Note: the PDK is modified. The flow below ran on IHP SG13G2 with a modified .lib file, in which the cells' delays, pin capacitances and power were randomly rescaled. The results are therefore not those of the original IHP SG13G2. The other PDK files (.lef, .gds, wire RC) are unchanged.

<file path="src/rtl/vga.sv">
// 640x480@60 VGA timing generator with a colour-bar test pattern and white border.
// Sync and colour outputs are registered together, one clock behind the counters.
module vga (
    input  logic clk,
    input  logic rst,
    output logic r,
    output logic g,
    output logic b,
    output logic hsync,
    output logic vsync
);

    localparam int unsigned CW = 10;

    localparam logic [CW-1:0] H_LAST       = 10'd799;
    localparam logic [CW-1:0] H_ACTIVE     = 10'd640;
    localparam logic [CW-1:0] H_RIGHT      = 10'd639;
    localparam logic [CW-1:0] H_SYNC_FIRST = 10'd656;
    localparam logic [CW-1:0] H_SYNC_LAST  = 10'd751;
    localparam logic [CW-1:0] V_LAST       = 10'd524;
    localparam logic [CW-1:0] V_ACTIVE     = 10'd480;
    localparam logic [CW-1:0] V_BOTTOM     = 10'd479;
    localparam logic [CW-1:0] V_HALF       = 10'd240;
    localparam logic [CW-1:0] V_SYNC_FIRST = 10'd490;
    localparam logic [CW-1:0] V_SYNC_LAST  = 10'd491;
    localparam logic [CW-1:0] BAR_WIDTH    = 10'd80;

    logic [CW-1:0] hc_q, hc_d;
    logic [CW-1:0] vc_q, vc_d;
    logic          hsync_q, hsync_d;
    logic          vsync_q, vsync_d;
    logic [2:0]    rgb_q, rgb_d;
    logic [2:0]    bar_k;
    logic          active;
    logic          border;

    // Counter advance, sync decode and pattern for the pixel currently addressed
    always_comb begin
        hc_d    = hc_q + 10'd1;
        vc_d    = vc_q;
        hsync_d = 1'b1;
        vsync_d = 1'b1;
        rgb_d   = 3'b000;
        bar_k   = 3'(hc_q / BAR_WIDTH);
        active  = (hc_q < H_ACTIVE) && (vc_q < V_ACTIVE);
        border  = (hc_q == '0) || (hc_q == H_RIGHT) || (vc_q == '0) || (vc_q == V_BOTTOM);

        if (hc_q == H_LAST) begin
            hc_d = '0;
            vc_d = (vc_q == V_LAST) ? '0 : vc_q + 10'd1;
        end

        if ((hc_q >= H_SYNC_FIRST) && (hc_q <= H_SYNC_LAST)) begin
            hsync_d = 1'b0;
        end
        if ((vc_q >= V_SYNC_FIRST) && (vc_q <= V_SYNC_LAST)) begin
            vsync_d = 1'b0;
        end

        // Top half shows the bar index, bottom half its complement
        if (active) begin
            if (border) begin
                rgb_d = 3'b111;
            end else if (vc_q < V_HALF) begin
                rgb_d = bar_k;
            end else begin
                rgb_d = ~bar_k;
            end
        end
    end

    always_ff @(posedge clk) begin
        if (rst) begin
            hc_q    <= '0;
            vc_q    <= '0;
            hsync_q <= 1'b1;
            vsync_q <= 1'b1;
            rgb_q   <= 3'b000;
        end else begin
            hc_q    <= hc_d;
            vc_q    <= vc_d;
            hsync_q <= hsync_d;
            vsync_q <= vsync_d;
            rgb_q   <= rgb_d;
        end
    end

    assign r     = rgb_q[2];
    assign g     = rgb_q[1];
    assign b     = rgb_q[0];
    assign hsync = hsync_q;
    assign vsync = vsync_q;

endmodule

</file>
<file path="config.mk">
export PLATFORM = ihp-sg13g2
export DESIGN_NAME = vga
export DESIGN_NICKNAME = d
export VERILOG_FILES = /design/src/rtl/vga.sv
export SDC_FILE = /design/constraint.sdc
export NUM_CORES = 1
export LEC_CHECK = 0
export BUFFER_PORTS_ARGS = -buffer_cell sg13g2_buf_4
export CAP_MARGIN = 20
export CORE_MARGIN = 30
export CORE_UTILIZATION = 55
export CTS_CLUSTER_SIZE = 4
export DETAILED_ROUTE_END_ITERATION = 10
export LIB_FILES = /design/modified/sg13g2_stdcell_typ_1p20V_25C.lib
export PLACE_DENSITY_LB_ADDON = 0.1
export SYNTH_ARGS = -nofsm -noshare
export SYNTH_HDL_FRONTEND = slang
export SYNTH_SLANG_ARGS = --single-unit
</file>
<file path="constraint.sdc">
create_clock -name clk -period 1.3 [get_ports clk]
set_input_delay 0.13 -clock clk [delete_from_list [all_inputs] [get_ports clk]]
set_output_delay 0.13 -clock clk [all_outputs]
set_load 0.1 [all_outputs]
</file>
<file path="ihp-sg13g2_excerpts/config.mk">
# From ihp-sg13g2/config.mk (excerpt)
# The design's config.mk overrides what is set with ?=.
export DONT_USE_CELLS += \
sg13g2_lgcp_1 \
sg13g2_sighold \
sg13g2_slgcp_1 \
sg13g2_dfrbp_2
export IO_PLACER_V ?= Metal2
export IO_PLACER_H ?= Metal3
export MIN_ROUTING_LAYER    ?= Metal2
export MAX_ROUTING_LAYER    ?= Metal5
</file>
<file path="ihp-sg13g2_excerpts/tech.lef">
# From ihp-sg13g2/lef/sg13g2_tech.lef (excerpt)
LAYER Metal1
  TYPE ROUTING ;
  DIRECTION HORIZONTAL ;
  PITCH 0.42 ;
  WIDTH 0.16 ;
END Metal1
LAYER Metal2
  TYPE ROUTING ;
  DIRECTION VERTICAL ;
  PITCH 0.48 ;
  WIDTH 0.20 ;
END Metal2
LAYER Metal3
  TYPE ROUTING ;
  DIRECTION HORIZONTAL ;
  PITCH 0.42 ;
  WIDTH 0.20 ;
END Metal3
LAYER Metal4
  TYPE ROUTING ;
  DIRECTION VERTICAL ;
  PITCH 0.48 ;
  WIDTH 0.20 ;
END Metal4
LAYER Metal5
  TYPE ROUTING ;
  DIRECTION HORIZONTAL ;
  PITCH 0.42 ;
  WIDTH 0.20 ;
END Metal5
# From ihp-sg13g2/lef/sg13g2_stdcell.lef (excerpt)
SITE CoreSite
  CLASS CORE ;
  SIZE 0.48 BY 3.78 ;
END CoreSite
</file>
<file path="ihp-sg13g2_excerpts/setRC.tcl">
# From ihp-sg13g2/setRC.tcl (excerpt)
# Resistance in kohm and capacitance in pF, per um of wire. Final timing uses extracted values instead.
set_layer_rc -layer Metal2 -resistance 2.53519E-03 -capacitance 1.69121E-04
set_layer_rc -layer Metal3 -resistance 1.54329E-03 -capacitance 1.82832E-04
set_layer_rc -layer Metal4 -resistance 6.31424E-04 -capacitance 1.66454E-04
set_layer_rc -layer Metal5 -resistance 6.84051E-04 -capacitance 8.57431E-05
set_wire_rc -signal -resistance 2.07259E-03 -capacitance 1.73072E-04
set_wire_rc -clock -resistance 2.48603E-03 -capacitance 1.44812E-04
</file>
<file path="ihp-sg13g2_excerpts/modified/cells.lib">
/* modified .lib: these are not the original PDK's values */
/* An excerpt, not the whole library; the values are the modified ones that the flow read. It holds,
   for a selection of cell families, the type with the most total area after synthesis. It also
   covers part of the worst setup path after layout. Delay tables are given for some arcs of that
   path, cut to the rows and columns near its slews and loads. Where several tables fit an arc's
   edges, the slowest sets its delay; tables that set no delay on this path are left out. The other
   tables are samples, cut to their first index points. Other cells, attributes and tables are
   omitted. */
/* /design/modified/sg13g2_stdcell_typ_1p20V_25C.lib (modified) */
library (sg13g2_stdcell_typ_1p20V_25C) {
  delay_model : table_lookup;
  capacitive_load_unit (1,pf);
  leakage_power_unit : "1pW";
  time_unit : "1ns";
  voltage_unit : "1V";
  input_threshold_pct_fall : 50;
  input_threshold_pct_rise : 50;
  nom_voltage : 1.2;
  output_threshold_pct_fall : 50;
  output_threshold_pct_rise : 50;
  slew_lower_threshold_pct_fall : 20;
  slew_lower_threshold_pct_rise : 20;
  slew_upper_threshold_pct_fall : 80;
  slew_upper_threshold_pct_rise : 80;
  power_lut_template (POWER_7x7ds1) {
    variable_1 : input_transition_time;
    variable_2 : total_output_net_capacitance;
  }
  lu_table_template (TIMING_DELAY_7x7ds1) {
    variable_1 : input_net_transition;
    variable_2 : total_output_net_capacitance;
  }
  power_lut_template (passive_POWER_7x1ds1) {
    variable_1 : input_transition_time;
  }
  cell (sg13g2_a21oi_1) {
    area : 9.072;
    cell_leakage_power : 178.584;
    pin (Y) {
      direction : "output";
      function : "!((A1*A2)+B1)";
      timing () {
        related_pin : "A1";
        timing_sense : negative_unate;
        timing_type : combinational;
        cell_rise (TIMING_DELAY_7x7ds1) {
          index_1 ("0.0186, 0.0966, 0.174");
          index_2 ("0.001, 0.0234");
          values ( \
            "0.041281, 0.157259", \
            "0.0639301, 0.185823", \
            "0.0763282, 0.209838" \
          );
        }
      }
    }
    pin (A1) {
      direction : "input";
      capacitance : 0.00256183;
    }
    pin (A2) {
      direction : "input";
      capacitance : 0.00259207;
    }
    pin (B1) {
      direction : "input";
      capacitance : 0.00244655;
    }
  }
  cell (sg13g2_and2_1) {
    area : 9.072;
    cell_leakage_power : 140.362;
    pin (X) {
      direction : "output";
      function : "(A*B)";
      timing () {
        related_pin : "A";
        timing_sense : positive_unate;
        timing_type : combinational;
        cell_rise (TIMING_DELAY_7x7ds1) {
          index_1 ("0.0186, 0.0966, 0.174");
          index_2 ("0.001, 0.0234");
          values ( \
            "0.0676235, 0.137784", \
            "0.100457, 0.17161", \
            "0.122003, 0.193999" \
          );
        }
      }
    }
    pin (A) {
      direction : "input";
      capacitance : 0.0022883;
    }
    pin (B) {
      direction : "input";
      capacitance : 0.00228251;
    }
  }
  cell (sg13g2_buf_1) {
    area : 7.2576;
    pin (X) {
      direction : "output";
      function : "A";
      timing () {
        related_pin : "A";
        timing_sense : positive_unate;
        timing_type : combinational;
        cell_rise (TIMING_DELAY_7x7ds1) {
          index_1 ("0.0966, 0.174");
          index_2 ("0.001, 0.0234, 0.039");
          values ( \
            "0.0954204, 0.171612, 0.221806", \
            "0.119356, 0.196396, 0.246494" \
          );
        }
      }
    }
    pin (A) {
      direction : "input";
      capacitance : 0.00210495;
    }
  }
  cell (sg13g2_buf_8) {
    area : 23.5872;
    cell_leakage_power : 872.789;
    pin (X) {
      direction : "output";
      function : "A";
    }
    pin (A) {
      direction : "input";
      capacitance : 0.00796618;
    }
  }
  cell (sg13g2_dfrbpq_1) {
    area : 48.9888;
    cell_leakage_power : 581.988;
    pin (Q) {
      direction : "output";
      function : "IQ";
      timing () {
        related_pin : "CLK";
        timing_sense : non_unate;
        timing_type : rising_edge;
        cell_rise (TIMING_DELAY_7x7ds1) {
          index_1 ("0.0186, 0.0966");
          index_2 ("0.0234, 0.039");
          values ( \
            "0.177245, 0.211898", \
            "0.207762, 0.242507" \
          );
        }
      }
    }
    pin (CLK) {
      direction : "input";
      capacitance : 0.00218805;
      internal_power () {
        rise_power (passive_POWER_7x1ds1) {
          index_1 ("0.0186, 0.0966");
          values ( \
            "0.015576, 0.0150313" \
          );
        }
      }
    }
    pin (D) {
      direction : "input";
      capacitance : 0.0011215;
    }
    pin (RESET_B) {
      direction : "input";
      capacitance : 0.00401846;
    }
    ff (IQ,IQN) {
      clear : "RESET_B'";
      clocked_on : "CLK";
      next_state : "D";
    }
  }
  cell (sg13g2_inv_1) {
    area : 5.4432;
    cell_leakage_power : 72.4537;
    pin (Y) {
      direction : "output";
      function : "!(A)";
      timing () {
        related_pin : "A";
        timing_sense : negative_unate;
        timing_type : combinational;
        cell_rise (TIMING_DELAY_7x7ds1) {
          index_1 ("0.0186, 0.0966, 0.174");
          index_2 ("0.001, 0.0234");
          values ( \
            "0.0141896, 0.0585789", \
            "0.027485, 0.0878915", \
            "0.0341269, 0.111111" \
          );
        }
      }
    }
    pin (A) {
      direction : "input";
      capacitance : 0.00232263;
    }
  }
  cell (sg13g2_mux2_1) {
    area : 18.144;
    cell_leakage_power : 231.559;
    pin (X) {
      direction : "output";
      function : "(!S*A0)+(S*A1)";
      timing () {
        related_pin : "A0";
        timing_sense : positive_unate;
        timing_type : combinational;
        cell_rise (TIMING_DELAY_7x7ds1) {
          index_1 ("0.0186, 0.0966, 0.174");
          index_2 ("0.001, 0.0234, 0.039");
          values ( \
            "0.055989, 0.106037, 0.137495", \
            "0.081157, 0.13144, 0.162967", \
            "0.0982836, 0.1492, 0.180828" \
          );
        }
      }
    }
    pin (A0) {
      direction : "input";
      capacitance : 0.00239127;
    }
    pin (A1) {
      direction : "input";
      capacitance : 0.00248076;
    }
    pin (S) {
      direction : "input";
      capacitance : 0.00434327;
    }
  }
  cell (sg13g2_nand3_1) {
    area : 9.072;
    cell_leakage_power : 122.059;
    pin (Y) {
      direction : "output";
      function : "!(A*B*C)";
    }
    pin (A) {
      direction : "input";
      capacitance : 0.00279338;
    }
    pin (B) {
      direction : "input";
      capacitance : 0.00291921;
    }
    pin (C) {
      direction : "input";
      capacitance : 0.00288979;
    }
  }
  cell (sg13g2_nand4_1) {
    area : 10.8864;
    pin (Y) {
      direction : "output";
      function : "!(A*B*C*D)";
      timing () {
        related_pin : "A";
        timing_sense : negative_unate;
        timing_type : combinational;
        cell_fall (TIMING_DELAY_7x7ds1) {
          index_1 ("0.0966, 0.174");
          index_2 ("0.001, 0.0234");
          values ( \
            "0.0591315, 0.191346", \
            "0.0722091, 0.214949" \
          );
        }
      }
      timing () {
        related_pin : "B";
        timing_sense : negative_unate;
        timing_type : combinational;
        cell_fall (TIMING_DELAY_7x7ds1) {
          index_1 ("0.0966, 0.174");
          index_2 ("0.001, 0.0234");
          values ( \
            "0.0689442, 0.19967", \
            "0.0820306, 0.221232" \
          );
        }
      }
    }
    pin (A) {
      direction : "input";
      capacitance : 0.0027849;
    }
    pin (B) {
      direction : "input";
      capacitance : 0.00292003;
    }
    pin (C) {
      direction : "input";
      capacitance : 0.0029382;
    }
    pin (D) {
      direction : "input";
      capacitance : 0.00290936;
    }
  }
  cell (sg13g2_nor2_1) {
    area : 7.2576;
    cell_leakage_power : 82.0943;
    pin (Y) {
      direction : "output";
      function : "!(A+B)";
      timing () {
        related_pin : "B";
        timing_sense : negative_unate;
        timing_type : combinational;
        cell_rise (TIMING_DELAY_7x7ds1) {
          index_1 ("0.0186, 0.0966, 0.174");
          index_2 ("0.001, 0.0234");
          values ( \
            "0.036507, 0.172921", \
            "0.0600678, 0.209284", \
            "0.0727944, 0.243542" \
          );
        }
      }
      internal_power () {
        related_pin : "B";
        rise_power (POWER_7x7ds1) {
          index_1 ("0.0186, 0.0966, 0.174");
          index_2 ("0.001, 0.0234, 0.039");
          values ( \
            "0.00223291, 0.00265055, 0.00265306", \
            "0.00214952, 0.00239736, 0.00243286", \
            "0.00230356, 0.00237525, 0.00239428" \
          );
        }
      }
    }
    pin (A) {
      direction : "input";
      capacitance : 0.00237173;
    }
    pin (B) {
      direction : "input";
      capacitance : 0.00227687;
    }
  }
  cell (sg13g2_nor2_2) {
    area : 10.8864;
    pin (Y) {
      direction : "output";
      function : "!(A+B)";
      timing () {
        related_pin : "B";
        timing_sense : negative_unate;
        timing_type : combinational;
        cell_rise (TIMING_DELAY_7x7ds1) {
          index_1 ("0.0186, 0.0966, 0.174");
          index_2 ("0.001, 0.0234");
          values ( \
            "0.0319927, 0.102297", \
            "0.0531324, 0.137239", \
            "0.0640104, 0.166461" \
          );
        }
      }
    }
    pin (A) {
      direction : "input";
      capacitance : 0.00452659;
    }
    pin (B) {
      direction : "input";
      capacitance : 0.00437137;
    }
  }
  cell (sg13g2_o21ai_1) {
    area : 9.072;
    cell_leakage_power : 131.706;
    pin (Y) {
      direction : "output";
      function : "!((A1+A2)*B1)";
      timing () {
        related_pin : "A1";
        timing_sense : negative_unate;
        timing_type : combinational;
        cell_rise (TIMING_DELAY_7x7ds1) {
          index_1 ("0.0186, 0.0966");
          index_2 ("0.001, 0.0234, 0.039");
          values ( \
            "0.0474575, 0.158775, 0.234999", \
            "0.0676973, 0.181783, 0.258207" \
          );
        }
      }
    }
    pin (A1) {
      direction : "input";
      capacitance : 0.00316926;
    }
    pin (A2) {
      direction : "input";
      capacitance : 0.00314016;
    }
    pin (B1) {
      direction : "input";
      capacitance : 0.00301705;
    }
  }
  cell (sg13g2_or3_1) {
    area : 12.7008;
    cell_leakage_power : 207.269;
    pin (X) {
      direction : "output";
      function : "(A+B+C)";
      timing () {
        related_pin : "A";
        timing_sense : positive_unate;
        timing_type : combinational;
        cell_rise (TIMING_DELAY_7x7ds1) {
          index_1 ("0.0186, 0.0966");
          index_2 ("0.001, 0.0234");
          values ( \
            "0.0632653, 0.129553", \
            "0.103333, 0.170007" \
          );
        }
      }
    }
    pin (A) {
      direction : "input";
      capacitance : 0.00313902;
    }
    pin (B) {
      direction : "input";
      capacitance : 0.00305843;
    }
    pin (C) {
      direction : "input";
      capacitance : 0.00290773;
    }
  }
  cell (sg13g2_tiehi) {
    area : 7.2576;
    cell_leakage_power : 80.7119;
    pin (L_HI) {
      direction : "output";
      function : "1";
    }
  }
  cell (sg13g2_xor2_1) {
    area : 14.5152;
    cell_leakage_power : 166.335;
    pin (X) {
      direction : "output";
      function : "(A^B)";
      timing () {
        related_pin : "B";
        timing_sense : positive_unate;
        timing_type : combinational;
        when : "!A";
        cell_fall (TIMING_DELAY_7x7ds1) {
          index_1 ("0.0186, 0.0966, 0.174");
          index_2 ("0.001, 0.0234");
          values ( \
            "0.0518173, 0.0908006", \
            "0.0717939, 0.111702", \
            "0.0853971, 0.126309" \
          );
        }
      }
      internal_power () {
        related_pin : "B";
        rise_power (POWER_7x7ds1) {
          index_1 ("0.0186, 0.0966, 0.174");
          index_2 ("0.001, 0.0234");
          values ( \
            "0.00734733, 0.00691441", \
            "0.00662679, 0.00656939", \
            "0.00646586, 0.00648776" \
          );
        }
      }
    }
    pin (A) {
      direction : "input";
      capacitance : 0.00591763;
    }
    pin (B) {
      direction : "input";
      capacitance : 0.00528968;
    }
  }
}
</file>
Results with the modified .lib:
[After elaboration in Yosys (flattened, before gate mapping)]
Cells that the tools add are included.
Word-level totals
  output and inout bits: 5
  logic and storage cells: 36
  register bits after elaboration: 25
  bits of input ports: 2
Operators by class
  equal/unequal tests: 4
  bitwise gates (word level): 2
  add/subtract/negate cells: 2
  $lt $le $gt $ge: 7
  multiplexer cells: 5
  reductions and logical operators: 10
  divide/modulo/power cells: 1
Operator list (number)
  10-bit equality test (second input constant): 3
  10-bit by 1-bit adder with 10-bit output (second input constant): 2
  10-bit logical NOT: 2
  10-bit by 7-bit divider with 10-bit output (second input constant): 1
  10-bit by 9-bit equality test with 1-bit output (second input constant): 1
  10-bit greater-or-equal comparator (second input constant): 1
  10-bit by 9-bit greater-or-equal comparator with 1-bit output (second input constant): 1
  10-bit less-or-equal comparator (second input constant): 1
  10-bit by 9-bit less-or-equal comparator with 1-bit output (second input constant): 1
  10-bit less-than comparator (second input constant): 1
  10-bit by 8-bit less-than comparator with 1-bit output (second input constant): 1
  10-bit by 9-bit less-than comparator with 1-bit output (second input constant): 1
  10-bit two-way mux: 1
  3-bit two-way mux: 2
  2-bit OR reduction: 2
  1-bit logical AND: 3
  1-bit logical OR: 3
  3-bit NOT: 1
  1-bit two-way mux: 2
  1-bit NOT: 1

[Logic depth before layout (Yosys ltp)]
  word-level depth: 5
  depth in mapped cells: 7
  gate-level depth less buffers: 5

[Least setup slack after synthesis]
Ideal clock, no wire load.
  path kind: reg-to-reg
  start: register hc_q[5]
  end: register vc_q[0]
  slack: 312 ps
  stages on the path, launching flop included: 7
  path buffers: 2
  setup time: 98 ps
  data required time: 1202 ps
  period minus slack after synthesis: 988 ps
  arrival: 890 ps
  cells stage by stage: dfrbpq_1 buf_16 nor4_2 and2_1 buf_8 nand3b_1 a21oi_2
Between the ends
  cells in the longest elaborated chain, start to end: 1
Ends and longest elaborated chain
  start, declared: line 28  | logic [CW-1:0] hc_q, hc_d;
  start signal, assigned: line 74  | hc_q <= '0;
  start signal, assigned: line 80  | hc_q <= hc_d;
  10-bit equality test: line 48  | if (hc_q == H_LAST) begin
  end signal, assigned: line 81  | vc_q <= vc_d;
  end, declared: line 29  | logic [CW-1:0] vc_q, vc_d;
No other way between the ends.
A chain may end at the register's enable or synchronous reset.

[Worst setup path in the final report]
  start: register hc_q[0]
  end: register vc_q[6]
The elaborated chain is that of the path after synthesis.

[The excerpt's cells in the synthesized netlist]
Instances and area
  dfrbpq_1: number 25, area of all instances 1224.7 µm²
  xor2_1: number 9, area of all instances 130.6 µm²
  nor2_1: number 16, area of all instances 116.1 µm²
  a21oi_1: number 10, area of all instances 90.7 µm²
  nand3_1: number 10, area of all instances 90.7 µm²
  nand4_1: number 8, area of all instances 87.1 µm²
  and2_1: number 6, area of all instances 54.4 µm²
  o21ai_1: number 6, area of all instances 54.4 µm²
  buf_8: number 2, area of all instances 47.2 µm²
  buf_1: number 5, area of all instances 36.3 µm²
  mux2_1: number 2, area of all instances 36.3 µm²
  inv_1: number 5, area of all instances 27.2 µm²
  or3_1: number 2, area of all instances 25.4 µm²
  nor2_2: number 1, area of all instances 10.9 µm²
  tiehi: number 1, area of all instances 7.3 µm²
  other types (18): number 67, area of all instances 767.5 µm²
  total: number 175, area of all instances 2806.9 µm²

[Cell delays on the worst setup path of the routed design]
With extracted wires. A load is pins plus wire; the timer also models wire resistance, so a delay can differ from the table's value at that load.
Launch
  path kind: reg-to-reg
  clock arrival at the launching flip-flop: 0.2214 ns
Arc by arc
  dfrbpq_1: arc CLK -> Q, transitions rise -> rise, wire delay to the input 0.0000 ns, input transition 0.0505 ns, fanout 6, load 0.0300 pF, arc delay 0.2040 ns, output arrival 0.4254 ns
  nand4_1: arc A -> Y, transitions rise -> fall, wire delay to the input 0.0004 ns, input transition 0.1017 ns, fanout 4, load 0.0178 pF, arc delay 0.1594 ns, output arrival 0.5851 ns
  nor2_2: arc B -> Y, transitions fall -> rise, wire delay to the input 0.0001 ns, input transition 0.1600 ns, fanout 4, load 0.0183 pF, arc delay 0.1385 ns, output arrival 0.7238 ns
  buf_1: arc A -> X, transitions rise -> rise, wire delay to the input 0.0003 ns, input transition 0.1171 ns, fanout 7, load 0.0353 pF, arc delay 0.2162 ns, output arrival 0.9402 ns
  nand4_1: arc B -> Y, transitions rise -> fall, wire delay to the input 0.0004 ns, input transition 0.1720 ns, fanout 1, load 0.0079 pF, arc delay 0.1244 ns, output arrival 1.0650 ns
  xor2_1: arc B -> X, transitions fall -> fall, wire delay to the input 0.0001 ns, input transition 0.0942 ns, fanout 1, load 0.0043 pF, arc delay 0.0770 ns, output arrival 1.1421 ns
  nor2_1: arc B -> Y, transitions fall -> rise, wire delay to the input 0.0000 ns, input transition 0.0367 ns, fanout 1, load 0.0026 pF, arc delay 0.0519 ns, output arrival 1.1940 ns
End of the path
  arrival: 1.1940 ns
  data required time: 1.4203 ns
  slack: 0.2263 ns

Results with the modified .lib:
==> results.md <==
- Number of gates given a new drive strength after cts: 0
- Clock Tree Buf Depth: 2
- Tapcell count: 0
- Pin count of the biggest net entering global routing: 9
- Endpoints failing setup: 0
- Ys Warns: 1
- Cell Pwr Density: 589.3 nW/um^2
- Total GRT Usage: 3.679%
- Via count of the first global-routing pass: 1,316
- Tightest Pin Transition: 260.6 ps
- Cell variety after synth: 33
- Vertical die dimension: 131.4 um
- Remaining DRCs: 0
- GRT Residual Overflow: 0
- Slowest cell delay on critical path: 220 ps
- Core Rows: 18
- Hold wc startpoint: rst
- Total wire length after detailed routing: 4.323 mm
- DR vias/cell: 6.056
- Post-layout worst setup margin: 226.3 ps
- Final max-slew violation count: 0
- Wirelength per Cell: 20.20 um
- Maximum net fanout on the critical path: 7
- Unrepaired setup endpoints after global routing: false
- Post-Route Hold Slack: 46.53 ps
- H-tree depth: 2
- Clock slew at the register clock pins of the worst setup and hold paths: 50 ps
- Post-layout utilization of the core: 63.96%
- Number of antenna violations at the first check in global routing: 0
- Post-Synthesis Cells: 175
- Vias: 1,296
- Mapped cell area: 2807 sq um
- Commonest cells after routing, fill and taps aside: 25 x sg13g2_dfrbpq_1, 25 x sg13g2_tiehi, 16 x sg13g2_nor2_1
- Max frequency: 931.4 MHz
- Area enclosed by the die boundary: 17,280 sq um
- Remaining antenna violation count: 0
- Clock Sink Count: 25
- Sw power: 0.1898 mW
- Final Cycle Share: 82.59%
- Hold Path Class: input pin to flop
- Endpoint class of the critical path: flop
- RR Endpoint: vc_q[6]
- Sequential cell area fraction in the yosys report: 43.63%
- Area growth syn-to-layout: 10.15%
- Startpoint kind of the worst setup timing path: flop
- Part of the total power dissipated in the clock network: 16.4%
- Signal arrival time at the worst endpoint: 1190 ps
- Setup CP Type: flop to flop
- Crit-path cells: nand4_1, nor2_2, buf_1, nand4_1, xor2_1, nor2_1
- Overall power of the completed layout: 1.822 mW
- Req. time, crit path: 1420 ps
- Number of hold-slack violations in the final timing report: 0
- Filler cell count in the final layout: 260
- Clock tree from TritonCTS: done
- 1st-pass router iterations: 4
- Total of buffers placed on input and output ports: 6
- Placed wire-length estimate after detailed placement: 3.339 mm
- Number of max-fanout violations in the final report: 0
- Floorplan die width: 131.4 um
- Top FF cell, synth: sg13g2_dfrbpq_1
- Run status: completed
- Final nets: 215
- Start of the worst register-to-register path: hc_q[0]
- Initial Utilization: 58.07%
- Net Sw Frac: 10.42%
- Final Wtd Congestion: 0.4672
- Internal power summed over all cells: 1.632 mW
- First-pass GRT wire length: 7.444 mm
- #FFs+latches synth: 25
- Clock latency at the later pin of the worst-skew pair: 220 ps
- Depth of the worst register-to-register path: 6
- Peak supply drop: 5699 uV
- Worst Hold Path EP: hc_q[4]
- Number of violations reported at the end of detailed-routing iteration 0: 180
- Ant. Diodes: 0
- Part of the total power dissipated in sequential elements: 80.7%
- Hold Buf Count CTS: 0
- Dominant cell type by count on the critical path: sg13g2_nand4_1
- Worst slew margin relative to its limit: 89.61%
- Setup WS pre-CTS: 243.1 ps
- Count of max-cap constraint violations: 0
- Layout Skew: 7.794 ps
- Number of top-level pins: 7
- Cells on Worst Hold Path: 2
- Root cell of the clock tree: sg13g2_buf_4
- Fraction of layout instances using a drive strength above 1: 7.477%
- Period minus WS final: 1074 ps
- Reported leakage power: 156.6 nW
- Worst-case register-to-register setup slack: 230 ps
- Core Footprint: 4834 sq um
- Final TNS setup: 0 ps
- Critical-path top delay cell: sg13g2_buf_1
- Average instance area after synthesis: 16.04 sq um
- Setup repair bufs after CTS: 0
- Cts bufs inserted: 5
- Part of the total power dissipated in combinational logic: 2.9%
==> worst max-delay path: cells and delay by family (launching register included) <==
family | cells | cell delay, ps
and+or+nand+nor | 4 | 470
xor gates and xnor gates | 1 | 80
DFF | 1 | 200
buffers and inverters | 1 | 220
==> stage by stage <==
step / instance area (sq um) / std cells
6_report: 3092 / 214
2_1_floorplan: 2981 / 199
3_3_place_gp: 3003 / 206
4_1_cts: 3092 / 214
5_1_grt: 3092 / 214
3_5_place_dp: 3003 / 206
==> state kept, by name, summed over array words and instances, names as in the netlist <==
signal	count
hc_q	10
hsync	1
rgb_q	3
vsync	1
vc_q	10
==> worst max-delay path by stage <==
stage / from / to / slack (ps)
finish: hc_q[0] / vc_q[6] / 230
global route: hc_q[8] / rgb_q[0] / 130
CTS: hc_q[0] / vc_q[6] / 220
detailed placement: hc_q[0] / vc_q[6] / 240
global placement: hc_q[0] / vc_q[6] / 290
floorplan: hc_q[5] / vc_q[0] / 310
==> synthesized netlist by cell type, types with 2 or more instances <==
cell              n  area (sq um)
sg13g2_xor2_1     9         130.6
sg13g2_nand2_1    9         65.32
sg13g2_xnor2_1    8         116.1
sg13g2_mux2_1     2         36.29
sg13g2_a21oi_1   10         90.72
sg13g2_buf_8      2         47.17
sg13g2_nor2b_1    9         81.65
sg13g2_and3_1     2         25.40
sg13g2_and4_1     2         29.03
sg13g2_nand3_1   10         90.72
sg13g2_a221oi_1   3         43.55
sg13g2_inv_1      5         27.22
sg13g2_nor3_1    11         99.79
sg13g2_nand2b_1   3         27.22
sg13g2_nor4_1     6         65.32
sg13g2_nor2_1    16         116.1
sg13g2_nand3b_1   6         76.20
sg13g2_dfrbpq_1  25          1225
sg13g2_and2_1     6         54.43
sg13g2_nand4_1    8         87.09
sg13g2_o21ai_1    6         54.43
sg13g2_or3_1      2         25.40
sg13g2_buf_1      5         36.29
==> cell families (layout without fill, tap and decap cells) <==
group	after synthesis	after routing	synth area share, %
XOR/XNOR	17	17	8.791
buffers and inverters	14	29	5.882
multiplexers	2	2	1.293
AND/OR/NAND/NOR	95	95	32.45
other	1	25	0.2586
flip-flops	25	25	43.63
AO/OA/AOI/OAI	21	21	7.692
==> final cells by class <==
class / count / area [sq um] / share of cell area (%)
Clock inverter: 3 / 16.33 / 0.5282
Clock buffer: 5 / 72.58 / 2.347
Tie cell: 25 / 181.4 / 5.869
Timing Repair Buffer: 16 / 159.7 / 5.164
Inverter: 5 / 27.22 / 0.8803
Multi-Input combinational cell: 135 / 1410 / 45.60
Sequential cell: 25 / 1225 / 39.61
==> routing by layer <==
metal   wire (um)  GRT usage (%)  vias up
Metal3       1887          5.971       40
Metal1          -              -      682
Metal4        151        0.05221        0
Metal5          0              0        -
Metal2       2283          9.032      574
==> power groups by stage <==
stage          Clock (mW)  Combinational (mW)  Sequential [mW]
3_5_place_dp            0              0.0525             1.49
2_1_floorplan           0              0.0222             1.50
6_report            0.299              0.0533             1.47
4_1_cts             0.316              0.0526             1.47
5_1_grt             0.344              0.0592             1.47
3_3_place_gp            0              0.0522             1.49
Power figures use the tool's default switching activity.
